$ cat src/rtl/led_pwm_breath.sv
// Single-LED PWM with optional automatic breathing fade, stepped by an external
// slow tick that is synchronized and edge-detected onto clk_i.
module led_pwm_breath #(
  parameter int CNT_W        = 8,
  parameter int FADE_STEP    = 1,
  parameter int HOLD_PERIODS = 16
) (
  input  logic             clk_i,
  input  logic             rst_i,
  input  logic             tick_i,
  input  logic             en_i,
  input  logic             breathe_i,
  input  logic [CNT_W-1:0] duty_i,
  output logic             pwm_o,
  output logic [CNT_W-1:0] duty_o,
  output logic             period_o
);

  localparam int               HOLD_W    = (HOLD_PERIODS > 1) ? $clog2(HOLD_PERIODS) : 1;
  localparam logic [CNT_W:0]   MAX       = {1'b0, {CNT_W{1'b1}}};
  localparam logic [CNT_W:0]   STEP      = (CNT_W+1)'(FADE_STEP);
  localparam logic [HOLD_W-1:0] HOLD_INIT = HOLD_W'(HOLD_PERIODS - 1);

  typedef enum logic [2:0] {ST_STATIC, ST_UP, ST_HOLD_HI, ST_DOWN, ST_HOLD_LO} state_t;

  logic              r_s1, r_s2, r_d;
  logic [CNT_W-1:0]  r_cnt;
  logic [CNT_W-1:0]  r_duty;
  logic [HOLD_W-1:0] r_hold;
  state_t            r_state;
  logic              r_pwm, r_bnd, r_period;

  logic              w_step, w_wrap;
  logic [CNT_W:0]    w_up, w_dn;
  state_t            w_state_nxt;
  logic [CNT_W-1:0]  w_duty_nxt;
  logic [HOLD_W-1:0] w_hold_nxt;

  assign w_step = r_s2 & ~r_d & en_i;
  assign w_wrap = w_step & (r_cnt == '1);

  always_ff @(posedge clk_i or posedge rst_i) begin
    if (rst_i) begin
      r_s1     <= 1'b0;
      r_s2     <= 1'b0;
      r_d      <= 1'b0;
      r_cnt    <= '0;
      r_pwm    <= 1'b0;
      r_bnd    <= 1'b0;
      r_period <= 1'b0;
    end else begin
      r_s1     <= tick_i;
      r_s2     <= r_s1;
      r_d      <= r_s2;
      if (w_step) r_cnt <= r_cnt + 1'b1;
      // Compares the registered count/duty, so pwm_o trails a count change by one edge.
      r_pwm    <= en_i & (r_cnt < r_duty);
      r_bnd    <= w_wrap;
      r_period <= r_bnd;
    end
  end

  always_ff @(posedge clk_i or posedge rst_i) begin
    if (rst_i) begin
      r_state <= ST_STATIC;
      r_duty  <= '0;
      r_hold  <= '0;
    end else begin
      r_state <= w_state_nxt;
      r_duty  <= w_duty_nxt;
      r_hold  <= w_hold_nxt;
    end
  end

  // Everything below only moves on the wrap step, so duty never changes mid-period.
  always_comb begin
    w_state_nxt = r_state;
    w_duty_nxt  = r_duty;
    w_hold_nxt  = r_hold;
    w_up        = {1'b0, r_duty} + STEP;
    w_dn        = {1'b0, r_duty} - STEP;
    if (w_wrap) begin
      if (!breathe_i) begin
        w_state_nxt = ST_STATIC;
        w_duty_nxt  = duty_i;
      end else begin
        case (r_state)
          ST_STATIC: begin
            w_duty_nxt  = duty_i;
            w_state_nxt = ST_UP;
          end
          ST_UP: begin
            if (w_up >= MAX) begin
              w_duty_nxt  = '1;
              w_state_nxt = ST_HOLD_HI;
              w_hold_nxt  = HOLD_INIT;
            end else begin
              w_duty_nxt  = w_up[CNT_W-1:0];
            end
          end
          ST_HOLD_HI: begin
            if (r_hold == '0) w_state_nxt = ST_DOWN;
            else              w_hold_nxt  = r_hold - 1'b1;
          end
          ST_DOWN: begin
            if ({1'b0, r_duty} <= STEP) begin
              w_duty_nxt  = '0;
              w_state_nxt = ST_HOLD_LO;
              w_hold_nxt  = HOLD_INIT;
            end else begin
              w_duty_nxt  = w_dn[CNT_W-1:0];
            end
          end
          ST_HOLD_LO: begin
            if (r_hold == '0) w_state_nxt = ST_UP;
            else              w_hold_nxt  = r_hold - 1'b1;
          end
          default: w_state_nxt = ST_STATIC;
        endcase
      end
    end
  end

  assign pwm_o    = r_pwm;
  assign duty_o   = r_duty;
  assign period_o = r_period;

endmodule

$ cat config.mk
export PLATFORM = ihp-sg13g2
export DESIGN_NAME = led_pwm_breath
export DESIGN_NICKNAME = d
export VERILOG_FILES = /design/src/rtl/led_pwm_breath.sv
export SDC_FILE = /design/constraint.sdc
export NUM_CORES = 1
export LEC_CHECK = 0
export BUFFER_PORTS_ARGS = -buffer_cell sg13g2_buf_2
export CAP_MARGIN = 20
export CORE_ASPECT_RATIO = 1.2
export CORE_MARGIN = 18
export CORE_UTILIZATION = 49
export CTS_CLUSTER_DIAMETER = 200
export DETAILED_ROUTE_END_ITERATION = 8
export MAX_ROUTING_LAYER = Metal4
export PLACE_DENSITY = 0.73
export SLEW_MARGIN = 10
export SYNTH_ARGS = -nofsm -noshare
export SYNTH_HDL_FRONTEND = slang
export SYNTH_SLANG_ARGS = --single-unit
export TNS_END_PERCENT = 10
$ cat constraint.sdc
create_clock -name clk_i -period 1.4 [get_ports clk_i]
set_input_delay 0.28 -clock clk_i [delete_from_list [all_inputs] [get_ports clk_i]]
set_output_delay 0.28 -clock clk_i [all_outputs]
set_load 0.1 [all_outputs]
# ---- After elaboration in Yosys (flattened, before gate mapping)
# Index checks and enable logic that the tools add are counted.
dict set report totals {
  in_bits 13
  register_bits 29
  output_inout_bits 10
  wordCells 56
}
dict set report op_classes {
  addsub 4
  n_reduce_logical 7
  muxes 14
  n_eq_ne 13
  bitwise 5
  magnitude_cmp 3
}
# op n
set ops {}
lappend ops {{8-bit two-way mux} 3}
lappend ops {{8-bit case mux with 3 select lines} 1}
lappend ops {{3-bit two-way mux} 5}
lappend ops {{3-bit case mux with 5 select lines} 1}
lappend ops {{4-bit two-way mux} 3}
lappend ops {{3-bit inequality test, second input constant} 4}
lappend ops {{4-bit case mux with 3 select lines} 1}
lappend ops {{8-bit by 1-bit adder with 9-bit output, second input constant} 1}
lappend ops {{9-bit by 8-bit >= comparator with 1-bit output, second input constant} 1}
lappend ops {{8-bit by 1-bit adder with 8-bit output, second input constant} 1}
lappend ops {{8-bit == test, second input constant} 1}
lappend ops {{8-bit by 1-bit <= comparator with 1-bit output, second input constant} 1}
lappend ops {{8-bit less-than comparator} 1}
lappend ops {{8-bit by 1-bit subtractor with 8-bit output, second input constant} 1}
lappend ops {{3-bit by 2-bit == test with 1-bit output, second input constant} 2}
lappend ops {{2-bit inequality test, second input constant} 3}
lappend ops {{6-bit AND reduction} 1}
lappend ops {{5-bit AND reduction} 1}
lappend ops {{1-bit AND} 4}
lappend ops {{4-bit logical NOT} 1}
lappend ops {{4-bit by 1-bit inequality test with 1-bit output, second input constant} 1}
lappend ops {{4-bit by 1-bit subtractor with 4-bit output, second input constant} 1}
lappend ops {{3-bit by 1-bit == test with 1-bit output, second input constant} 1}
lappend ops {{3-bit == test, second input constant} 1}
lappend ops {{5 further kinds} 5}

# ---- Longest topological paths before layout
# Gate-level depths: netlist of run 1.
dict set report depth {
  ltp_word 5
  depth_mapped 8
  depth_no_buf 6
}

# ---- Worst setup path before layout of run 1
# OpenSTA, ideal clock, no wires.
dict set report synth_path {
  kind {register to register}
  from {register r_duty[2], in the netlist duty_o[2]}
  to {register r_hold[0]}
  setup_ns 0.126
  path_buffers 2
  arrival_time_ns 1.409
  synth_period_minus_slack_ns 1.536
  setup_slack_ns -0.136
  required_ns 1.274
  path_stages_with_launch 9
  cell_sequence {dfrbpq_1 -> buf_8 -> and4_2 -> and2_1 -> buf_4 -> o21ai_1 -> nor3_2 -> and2_2 -> a21oi_1}
}
dict set report synth_between {
  elab_chain_len 4
  word_cells_on_any_way 6
  cone_classes {add/sub (1); order compare (2); eq/ne (2); reduce/logical (1)}
}
# element line_no
set synth_rtl {}
lappend synth_rtl {{from (decl)} 28} ;# logic [CNT_W-1:0] r_duty;
lappend synth_rtl {{from (signal assigned)} 70} ;# r_duty <= w_duty_nxt;
lappend synth_rtl {{8-bit by 1-bit adder with 9-bit output} 80} ;# w_up = {1'b0, r_duty} + STEP;
lappend synth_rtl {{9-bit by 8-bit >= comparator with 1-bit output} 93} ;# if (w_up >= MAX) begin
lappend synth_rtl {{2-bit inequality test (no line)} -}
lappend synth_rtl {{6-bit AND reduction (no line) (*)} -}
lappend synth_rtl {{to (signal assigned)} 71} ;# r_hold <= w_hold_nxt;
lappend synth_rtl {{to (decl)} 29} ;# logic [HOLD_W-1:0] r_hold;
# Every way passes the cells marked *; elsewhere a longest branch is shown, timed or not.
# A chain may end at the register's enable or synchronous reset.

# ---- Final worst setup path of run 1
dict set report layout_path {
  from {register r_state[1]}
  to {register r_duty[4], in the netlist duty_o[4]}
}
dict set report layout_between {
  elab_chain_len 3
  word_cells_on_any_way 7
  cone_classes {eq/ne (3); mux (2); reduce/logical (2)}
}
# element line_no
set layout_rtl {}
lappend layout_rtl {{from (decl)} 30} ;# state_t r_state;
lappend layout_rtl {{from (signal assigned)} 69} ;# r_state <= w_state_nxt;
lappend layout_rtl {{3-bit by 2-bit == test with 1-bit output, or another cell as far along} 87} ;# case (r_state)
lappend layout_rtl {{8-bit case mux with 3 select lines / 4-bit by 1-bit inequality test with 1-bit output (equally long branches)} -}
lappend layout_rtl {{8-bit two-way mux / 2-bit AND reduction (equally long branches)} -}
# Several ways; a longest one is shown, not always the timed one.

==> metrics.md, run 1 <==
| Metric | Value |
|---|---|
| Status | `complete, no violations` |
| Core ar. | `about 6600 sq um` |
| First-pass GRT wire length | `roughly 10000 microns` |
| DRT iter0 DRCs | `~110` |
| Fin crit period | `roughly 1.3 ns` |
| Synth area leaders | `dfrbpq_1, o21ai_1, a21oi_1, a221oi_1, nor2_1` |
| Initial Util | `approximately half` |
| Max_slew headroom | `89.1%` |
| Setup crit end | `duty_o[4]` |
| Max Freq | `slightly below 800 MHz` |
| Commonest non-fill, non-tap cells in the layout | `buf_2, o21ai_1, buf_1, dfrbpq_1, inv_1` |
| Total power | `between 1.5 and 2 mW` |
| Switch Pwr | `between 300 and 400 uW` |
| Fillers | `363` |
| Die W | `112 microns` |
| CTS Sinks | `29` |
| Critical Path Source | `r_state[1]` |
| Ant diodes | `0` |
| Total length of routed wires | `6220 microns` |
| Vias | `approximately 1.7k` |
| CTS max path bufs | `2` |
| Leakage power | `between 150 and 200 nW` |
| Number of global-route vias before repair | `1712` |
| Commonest non-fill, non-tap cell in the layout | `buf_2` |
| Critical path class | `register to register` |
| Synthesized area | `between 3000 and 4000 sq um` |
| RD Place Congestion | `0.567` |
| Syn_nets | `~230` |
| DRC | `0` |
| Reg2Reg Depth | `6` |
| Final setup viols | `0` |
| Max-fanout violation count | `0` |
| CTS root buf | `buf_4` |
| PortBufs | `22` |
| Num CTS Buffers | `9` |
| Routed length per instance | `around 23 microns` |
| CP cell instances | `nand3b_1 > a21oi_1 > a221oi_1 > a21oi_1 > a221oi_1 > a21oi_1` |
| Clock power frac | `between 20% and 30%` |
| Avg Inst Size Synth | `~15 sq um` |
| Cell accounting for the most synthesized area | `dfrbpq_1` |
| Mapped Cells | `220` |
| Clock latency at the later pin of the worst-skew pair | `between 0.2 and 0.25 ns` |
| Top-Level Pins | `23` |
| Metal3 routed WL | `~2500 microns` |
| Sequential area share after synthesis | `about 42%` |
| Power per cell area | `511 nW/um^2` |
| CP required | `roughly 1.5 ns` |
| Die Span Y | `127 microns` |
| Htree depth | `3` |
| R2R Path Start | `r_state[1]` |
| Nets | `275` |
| Metal2 WL | `~3600 microns` |
| FF-to-FF End | `duty_o[4]` |
| Unrepaired setup endpoints after global routing | `no` |
| Fraction of layout cells with a size suffix above 1 | `about a fifth` |
| Switch share | `around 19%` |
| Flop pwr share | `about two thirds` |
| Most frequent CP cell | `a21oi_1` |
| Peak VDD IR | `about 3300 uV` |
| FF-to-FF setup slack | `between 0.1 and 0.15 ns` |
| Final Max Tran Viols | `0` |
| Setup ws final | `0.133 ns` |
| Ys Warns | `1` |
| Unique masters post-synth | `34` |
| CTS resizes | `0` |
| Synth top area share | `a little over two fifths` |
| Register bit count reported by yosys | `29` |
| Max-cap violations | `0` |
| Crit-path max cell delay | `roughly 0.26 ns` |
| Post-Route Skew | `between 0.008 and 0.009 ns` |
| Grt ovf | `0` |
| Clock transition at the registers of the reported paths | `roughly 0.04 ns` |
| Slew @ Worst Pin | `approximately 0.27 ns` |
| Setup repair bufs after CTS | `0` |
| HPWL after DPL | `between 4000 and 5000 microns` |
| CP Capture Type | `register` |
| Vias per cell | `around 6.4` |
| CTS tree | `built` |
| Instance count on the critical path | `6` |
| Tcrit/Tclk final | `between 90% and 100%` |
| Metal4 routed WL | `170 microns` |
| Combinational group share of total power | `8.2%` |
| Slowest library cell on the worst path | `dfrbpq_1` |
| Post-route ant nets | `0` |
| Worst-path fanout max | `7` |
| CP Launch Type | `register` |
| Tightest Hold Check Type | `input pin to register` |
| Power Internal | `between 1.5 and 2 mW` |
| DR pass1 iterations | `4` |
| Final hold violations | `0` |
| Data arrival, critical path | `about 1.4 ns` |
| Tap cell count | `0` |
| Largest net degree at the start of global routing | `9` |
| Die area | `around 14000 sq um` |
| Total Routing Usage GR | `a little under a tenth` |
| Initial antenna violation count | `0` |
| Row count | `23` |
| Area growth from synthesis to layout | `11.1%` |
| Hold buffers post-CTS | `0` |
| Crit path max-delay family | `compound AO/OA/AOI/OAI gates` |
| Place WS | `~0.023 ns` |
| Crit path buf inv count | `0` |
[cell families (layout without fill, tap and decap cells)]
family,count (synthesis),after routing,share of synthesized area [%]
XOR/XNOR,11,11,4.74
buffers and inverters,27,74,7.37
AO/OA/AOI/OAI,64,64,19.9
AND/OR/NAND/NOR,87,87,24.8
multiplexers,2,2,1.08
flip-flops,29,29,42.1
[synth_stat cells]
| cell | count |
|---|---|
| dfrbpq_1 | 29 |
| o21ai_1 | 23 |
| a21oi_1 | 18 |
| nor2_1 | 17 |
| inv_1 | 16 |
| nand2_1 | 14 |
| a221oi_1 | 10 |
| nand3_1 | 9 |
| nor3_1 | 9 |
| a22oi_1 | 8 |
| xnor2_1 | 7 |
| nand2b_1 | 6 |
| a21o_1 | 4 |
| and2_1 | 4 |
| buf_4 | 4 |
| xor2_1 | 4 |
| buf_8 | 3 |
| nand3b_1 | 3 |
| nand4_1 | 3 |
| nor2b_1 | 3 |
| nor4_1 | 3 |
| or3_1 | 3 |
| and3_1 | 2 |
| buf_1 | 2 |
| buf_2 | 2 |
| mux2_1 | 2 |
| nand2_2 | 2 |
| nand2b_2 | 2 |
| nor3_2 | 2 |
| nor4_2 | 2 |
| a21oi_2 | 1 |
| and2_2 | 1 |
| and4_2 | 1 |
| or2_1 | 1 |
[power by group through the flow]
stage,combinational (mW),sequential [mW],clock [mW]
CTS,0.158,1.27,0.503
finish,0.158,1.27,0.489
detailed placement,0.157,1.28,0
global route,0.175,1.28,0.552
global placement,0.155,1.28,0
floorplan,0.109,1.27,0
[final cells by class]
class                           instances  area (sq um)  share of cell area [%]
Sequential cell                        29          1430                    38.3
Multi-Input combinational cell        164          1700                    45.4
Inverter                               16          87.1                    2.32
Timing Repair Buffer                   42           348                    9.30
Clock buffer                           13           160                    4.26
Clock inverter                          3          16.3                   0.436
[registers in the layout (all words and copies together) (netlist names)]
name      flops
duty_o        8
period_o      1
pwm_o         1
r_bnd         1
r_cnt         8
r_d           1
r_hold        4
r_s1          1
r_s2          1
r_state       3
[stage by stage]
stage	utilization, %	hold slack, ns	instance area [sq um]	TNS (ns)	instances
2_1_floorplan	-	0.184	3380	-0.0232	220
3_3_place_gp	54.5	0.185	3570	0	251
3_5_place_dp	54.5	0.184	3570	0	251
4_1_cts	57.2	0.131	3750	0	267
5_1_grt	57.2	0.105	3750	0	267
6_report	57.2	0.141	3750	0	267
[per-layer routing]
metal	vias up	track usage, %	part of all wire (%)
Metal5	-	-	0
Metal4	0	0	2.7
Metal3	39	9.56	40
Metal2	764	18.0	58
Metal1	896	-	-
[how the worst min path moves through the flow]
| stage | start | to | slack [ns] | depth (start not counted) |
|---|---|---|---|---|
| floorplan | r_bnd | period_o | 0.18 | 0 |
| global placement | r_s1 | r_s2 | 0.18 | 0 |
| detailed placement | r_bnd | period_o | 0.18 | 0 |
| CTS | tick_i | r_s1 | 0.13 | 1 |
| global route | tick_i | r_s1 | 0.11 | 1 |
| finish | tick_i | r_s1 | 0.14 | 1 |
No activity file was read; power rests on OpenSTA's default activity.
==> inputs of run 2 (changes only) <==
ABC_AREA = 1   (was not set)
RECOVER_POWER = 100   (was not set)
==> run 2 against run 1 <==
Final cell count rose by 17%; clock power barely moved; area after synthesis fell by 3.6%; clock skew barely moved; final area rose by 1.8%; critical path type unchanged; critical endpoint is now duty_o[2]; largest power group unchanged; highest routed layer unchanged.
==> metrics.md, run 2 <==
| Metric | Value |
|---|---|
| Status | `complete, no violations` |
| Die Span Y | `125 microns (-1.3%)` |
| Slew @ Worst Pin | `0.421 ns (+0.147 ns)` |
| Synthesized area | `3250 sq um (-3.6%)` |
| Slowest library cell on the worst path | `dfrbpq_1` |
| Register bit count reported by yosys | `29 (unchanged)` |
| Vias per cell | `5.76 (-9.5%)` |
| Cell area after layout | `3810 sq um (+1.8%)` |
| Hold_ws | `0.150 ns (+0.00848 ns)` |
| Crit-path max cell delay | `0.20 ns (-0.06 ns)` |
| Sequential area share after synthesis | `43.7% (+1.6 points)` |
| Switch share | `21.1% (+1.8 points)` |
| Final setup viols | `0 (unchanged)` |
| CP cell instances | `inv_1 > nor3_2 > nand3_1 > buf_1 > nor4_2 > nand2_2 > buf_1 > a21oi_1 > a21oi_1` |
| Post-route ant nets | `0 (unchanged)` |
| Commonest non-fill, non-tap cells in the layout | `nand2_1, buf_1, inv_1` |
| First-pass GRT wire length | `10200 microns (-0.14%)` |
| DRC | `0 (unchanged)` |
| Number of global-route vias before repair | `1739 (+1.6%)` |
| Synth area leaders | `dfrbpq_1, nand2_1, nor2_1, o21ai_1, nand3_1` |
| Commonest non-fill, non-tap cell in the layout | `nand2_1` |
| Fin crit period | `1.27 ns (+0.00314 ns)` |
| Cell accounting for the most synthesized area | `dfrbpq_1` |
| Max_slew headroom | `83.2% (-5.9 points)` |
| Initial Util | `50.6% (-0.89 points)` |
| Tightest Hold Check Type | `input pin to register` |
| Row count | `23 (unchanged)` |
| Area after DPL | `3660 sq um (+2.5%)` |
| Crit path buf inv count | `3 (+3)` |
| Max-cap violations | `0 (unchanged)` |
| Fraction of layout cells with a size suffix above 1 | `12.5% (-6.6 points)` |
| Combinational group share of total power | `12.8% (+4.6 points)` |
| Synth cell count leaders | `nand2_1, inv_1, dfrbpq_1, nor2_1, o21ai_1` |
| Clock latency at the later pin of the worst-skew pair | `0.22 ns (about the same)` |
| Synth top area share | `43.7% (+1.6 points)` |
| CTS max path bufs | `2 (unchanged)` |
| CTS tree | `built` |
| PortBufs | `22 (unchanged)` |
| Syn_nets | `262 (+12%)` |
| CP Launch Type | `register` |
| Largest net degree at the start of global routing | `9 (unchanged)` |
| Die area | `13800 sq um (-2.5%)` |
| Switch Pwr | `431 uW (+16%)` |
| CP Capture Type | `register` |
| Placed insts | `295 (+18%)` |
| Unrepaired setup endpoints after global routing | `no` |
| Ant diodes | `0 (unchanged)` |
| Final Max Tran Viols | `0 (unchanged)` |
| Crit path max-delay family | `simple AND/OR/NAND/NOR gates` |
| Most used DFF post-synth | `dfrbpq_1` |
| Die W | `110 microns (-1.2%)` |
| Worst hold stages | `1 (unchanged)` |
| Htree depth | `3 (unchanged)` |
| Peak VDD IR | `2670 uV (-18%)` |
| Instance count on the critical path | `9 (+3)` |
| Mapped Cells | `249 (+13%)` |
| Unique masters post-synth | `22 (-35%)` |
| CP required | `1.49 ns (about the same)` |
| Final hold violations | `0 (unchanged)` |
| Top-Level Pins | `23 (unchanged)` |
| Total power | `2.04 mW (+6.6%)` |
| Fin Setup TNS | `0 ns (unchanged)` |
| Avg Inst Size Synth | `13.1 sq um (-15%)` |
| Ys Warns | `1 (unchanged)` |
| DRT iter0 DRCs | `105 (-6.3%)` |
| CTS Sinks | `29 (unchanged)` |
| Routed length per instance | `20.2 microns (-13%)` |
| Area growth from synthesis to layout | `17.4%` |
| Max-fanout violation count | `0 (unchanged)` |
| Reg2Reg Depth | `9 (+3)` |
| Setup ws final | `0.130 ns (-0.00314 ns)` |
| Total Routing Usage GR | `9.34% (+0.12 points)` |
| Worst-path fanout max | `6 (-1)` |
| Place WS | `0.0711 ns (+0.0486 ns)` |
| Max Freq | `787 MHz (-0.25%)` |
| RD Place Congestion | `0.584 (+3.1%)` |
| Vias | `1796 (+5.7%)` |
| Clock power frac | `23.8% (-1.7 points)` |
| Power Internal | `1.61 mW (+4.2%)` |
| Util after Layout | `59.3% (+2.2 points)` |
| Tap cell count | `0 (unchanged)` |
| Post-Route Skew | `0.00826 ns (+0.000181 ns)` |
| Flop pwr share | `63.4% (-2.8 points)` |
| Data arrival, critical path | `1.36 ns (about the same)` |
| DR pass1 iterations | `4 (unchanged)` |
| HPWL after DPL | `4930 microns (+2.3%)` |
| Most frequent cell after synthesis | `nand2_1` |
| Critical path class | `register to register` |
| Total length of routed wires | `6310 microns (+1.4%)` |
| CTS root buf | `buf_4` |
| Clock transition at the registers of the reported paths | `0.04 ns (about the same)` |
| Num CTS Buffers | `9 (unchanged)` |
| Leakage power | `176 nW (-8.4%)` |
| Grt ovf | `0 (unchanged)` |
| Core ar. | `6430 sq um (-1.9%)` |
| Initial antenna violation count | `0 (unchanged)` |
| Final std cells w/o fill | `312 (+17%)` |
| Power per cell area | `535 nW/um^2 (+4.7%)` |
| Fillers | `378 (+4.1%)` |
| Nets | `320 (+16%)` |
| Tcrit/Tclk final | `90.7% (+0.22 points)` |
==> run 2: cell types whose count changed after synthesis, moves of 4 or more <==
| cell | delta |
|---|---|
| nor2_1 | +12 |
| xor2_1 | -4 |
| inv_1 | +16 |
| a221oi_1 | -10 |
| buf_4 | -4 |
| nand2_1 | +38 |
| a21o_1 | -4 |
| nand3_1 | +11 |
==> run 2: worst paths after layout <==
check	startpoint	end	slack, ns
min in group asynchronous	rst_i	r_cnt[6]	0.40
max reg2reg	r_cnt[1]	duty_o[2]	0.13
max	r_cnt[1]	duty_o[2]	0.13
max in group asynchronous	rst_i	duty_o[3]	0.45
min	tick_i	r_s1	0.15
min reg2reg	r_s1	r_s2	0.19
==> run 2: layout make-up <==
class / instances / area, sq um / area share, %
inverters: 33 / 181 / 4.76
flip-flops and latches: 29 / 1430 / 37.4
clock inverters: 3 / 16.3 / 0.428
multi-input cells: 186 / 1650 / 43.3
repair buffers: 48 / 377 / 9.90
clock buffers: 13 / 160 / 4.19
==> run 2: power groups by stage <==
stage	clock network, mW	logic, mW	registers, mW
final	0.486	0.262	1.29
after detailed placement	0	0.255	1.31
after global placement	0	0.248	1.30
after CTS	0.502	0.257	1.29
after floorplan	0	0.167	1.31
after global routing	0.543	0.291	1.30
==> run 2: cell families after synthesis <==
group	Yosys count	share of synthesized area [%]
buf+inv	34	5.81
xor+xnor	7	3.13
flops	29	43.7
simple gates	132	33.8
compound gates	47	13.5
==> run 2: what timing repair did <==
action	in CTS	in global routing
hold buffers	0	0
setup buffers	0	1
resized for setup	0	2
endpoints found under the hold margin	0	0
endpoints found under the setup margin	0	12
==> run 2: worst register-to-register path: cells and delay by family, from the launching register on <==
| kind | cells | stage delay [ns] |
|---|---|---|
| flip-flops | 1 | 0.20 |
| AND/OR/NAND/NOR | 4 | 0.45 |
| AO/OA/AOI/OAI | 2 | 0.16 |
| buffers and inverters | 3 | 0.34 |
==> run 2: routing by layer <==
layer   GRT usage (%)  wire length [microns]  up-vias  share of wire (%)
Metal1              -                      -      960                  -
Metal2           18.7                   3730      788                 59
Metal3           9.26                   2350       48                 37
Metal4          0.105                    232        0                3.7
Metal5              -                      0        -                  0
==> inputs of run 3 (changes only) <==
CTS_BUF_LIST = sg13g2_buf_8   (was not set)
==> run 3 against run 2 <==
Register-to-register slack gained 0.03 ns; worst setup slack gained 0.031 ns; power rose by 13%; flip-flop and latch count stayed put.
==> metrics.md, run 3 (synthesis results as in run 2) <==
| Metric | Value |
|---|---|
| Leakage power | `174 nW (-0.79%)` |
| Number of global-route vias before repair | `1745 (+0.35%)` |
| First-pass GRT wire length | `10200 microns (-0.42%)` |
| CP Capture Type | `register` |
| Fin crit period | `1.24 ns (-0.0306 ns)` |
| Power per cell area | `589 nW/um^2 (+10%)` |
| Peak VDD IR | `6800 uV (+150%)` |
| Die W | `110 microns (unchanged)` |
| CP cell instances | `inv_1 > nor3_2 > nand3_1 > buf_2 > nor4_2 > nand2_2 > buf_2 > a21oi_1 > a21oi_1` |
| Num CTS Buffers | `9 (unchanged)` |
| Initial Util | `50.6% (unchanged)` |
| R2R Path Start | `r_cnt[1]` |
| Final setup viols | `0 (unchanged)` |
| Max Freq | `807 MHz (+2.5%)` |
| Clock transition at the registers of the reported paths | `0.03 ns (about the same)` |
| Total length of routed wires | `6280 microns (-0.49%)` |
| Crit-path max cell delay | `0.19 ns (about the same)` |
| Fraction of layout cells with a size suffix above 1 | `15.7% (+3.2 points)` |
| Final Max Tran Viols | `0 (unchanged)` |
| Commonest non-fill, non-tap cells in the layout | `nand2_1, inv_1, nor2_1` |
| Tcrit/Tclk final | `88.5% (-2.2 points)` |
| Max-fanout violation count | `0 (unchanged)` |
| HPWL after DPL | `4930 microns (unchanged)` |
| Clock latency at the later pin of the worst-skew pair | `0.17 ns (-0.05 ns)` |
| Ant diodes | `0 (unchanged)` |
| Vias per cell | `5.76 (about the same)` |
| Largest net degree at the start of global routing | `9 (unchanged)` |
| Slowest library cell on the worst path | `dfrbpq_1` |
| Setup ws final | `0.161 ns (+0.0306 ns)` |
| Post-Route Skew | `0.00576 ns (-0.00250 ns)` |
| Reg2Reg Depth | `9 (unchanged)` |
| Initial antenna violation count | `0 (unchanged)` |
| RD Place Congestion | `0.584 (unchanged)` |
| CP Launch Type | `register` |
| Row count | `23 (unchanged)` |
| CTS tree | `built` |
| Vias | `1797 (+0.056%)` |
| FF-to-FF setup slack | `0.16 ns (+0.03 ns)` |
| Place WS | `0.0711 ns (unchanged)` |
| Final hold violations | `0 (unchanged)` |
| Critical path class | `register to register` |
| Commonest non-fill, non-tap cell in the layout | `nand2_1` |
| Data arrival, critical path | `1.29 ns (-0.07 ns)` |
| DRC | `0 (unchanged)` |
| Grt ovf | `0 (unchanged)` |
| Hold path endpoint | `r_s2` |
| DRT iter0 DRCs | `95 (-9.5%)` |
| Nets | `320 (unchanged)` |
| CTS root buf | `buf_8` |
| CP required | `1.45 ns (-0.04 ns)` |
| Total Routing Usage GR | `9.30% (-0.042 points)` |
| Routed length per instance | `20.1 microns (-0.49%)` |
| Htree depth | `3 (unchanged)` |
| Fin Setup TNS | `0 ns (unchanged)` |
| Post-route ant nets | `0 (unchanged)` |
| Worst-path fanout max | `6 (unchanged)` |
| Slew @ Worst Pin | `0.420 ns (-0.00120 ns)` |
| Worst hold stages | `0 (-1)` |
| CTS Sinks | `29 (unchanged)` |
| Top-Level Pins | `23 (unchanged)` |
| PortBufs | `22 (unchanged)` |
| Total power | `2.30 mW (+13%)` |
| Tap cell count | `0 (unchanged)` |
| Die area | `13800 sq um (unchanged)` |
| Status | `complete, no violations` |
| HP Start | `r_s1` |
| Unrepaired setup endpoints after global routing | `yes` |
| Max-cap violations | `0 (unchanged)` |
| Die Span Y | `125 microns (unchanged)` |
| DR pass1 iterations | `4 (unchanged)` |
| CTS max path bufs | `2 (unchanged)` |
| Tightest Hold Check Type | `register to register` |
| Max_slew headroom | `83.2% (about the same)` |
| FF-to-FF End | `duty_o[2]` |
| Core ar. | `6430 sq um (unchanged)` |
| Area growth from synthesis to layout | `20.2%` |
run 3: how the worst max path moves through the flow:
stage | endpoint | startpoint | slack (ns)
floorplan | r_state[0] | duty_o[5] | -0.03
global placement | duty_o[2] | en_i | 0.1
detailed placement | duty_o[3] | en_i | 0.07
CTS | duty_o[3] | r_cnt[1] | 0.1
global route | r_hold[0] | duty_o[0] | 0.007
finish | duty_o[2] | r_cnt[1] | 0.16
run 3: where the power goes:
part	internal [mW]	switching, mW	total (mW)
clock network	0.485	0.258	0.744
registers	1.24	0.0593	1.30
logic	0.104	0.157	0.262
run 3: layout make-up:
cell class                      count  area, sq um
Clock inverter                      7         38.1
Sequential cell                    29         1430
Multi-Input combinational cell    186         1650
Inverter                           33          181
Clock buffer                        9          212
Fill cell                         365         2520
Timing Repair Buffer               48          396
run 3: stage by stage:
step	hold WS [ns]	std cells	cell area, sq um	util [%]
after global routing	0.183	312	3910	60.8
after floorplan	0.184	249	3260	-
final	0.190	312	3910	60.8
after global placement	0.185	295	3660	56.9
after detailed placement	0.186	295	3660	56.9
after CTS	0.190	311	3910	60.8
run 3: metal layers:
metal / part of all wire, % / wire length [microns] / up-vias / global-route usage, %
Metal2: 60 / 3760 / 798 / 18.8
Metal4: 3.2 / 198 / 0 / 0
Metal5: 0 / 0 / - / -
Metal1: - / - / 958 / -
Metal3: 37 / 2320 / 41 / 9.15
run 3: critical path, delay by kind of cell (launching register included):
kind                   cells  cell delay [ns]
flip-flops                 1             0.19
buffers and inverters      3             0.31
AND/OR/NAND/NOR            4             0.47
AO/OA/AOI/OAI              2             0.15
run 3: what timing repair did:
item	in CTS	in global routing
gates resized for setup	0	2
hold buffers	0	0
setup buffers	0	1
endpoints found under the setup margin	0	11
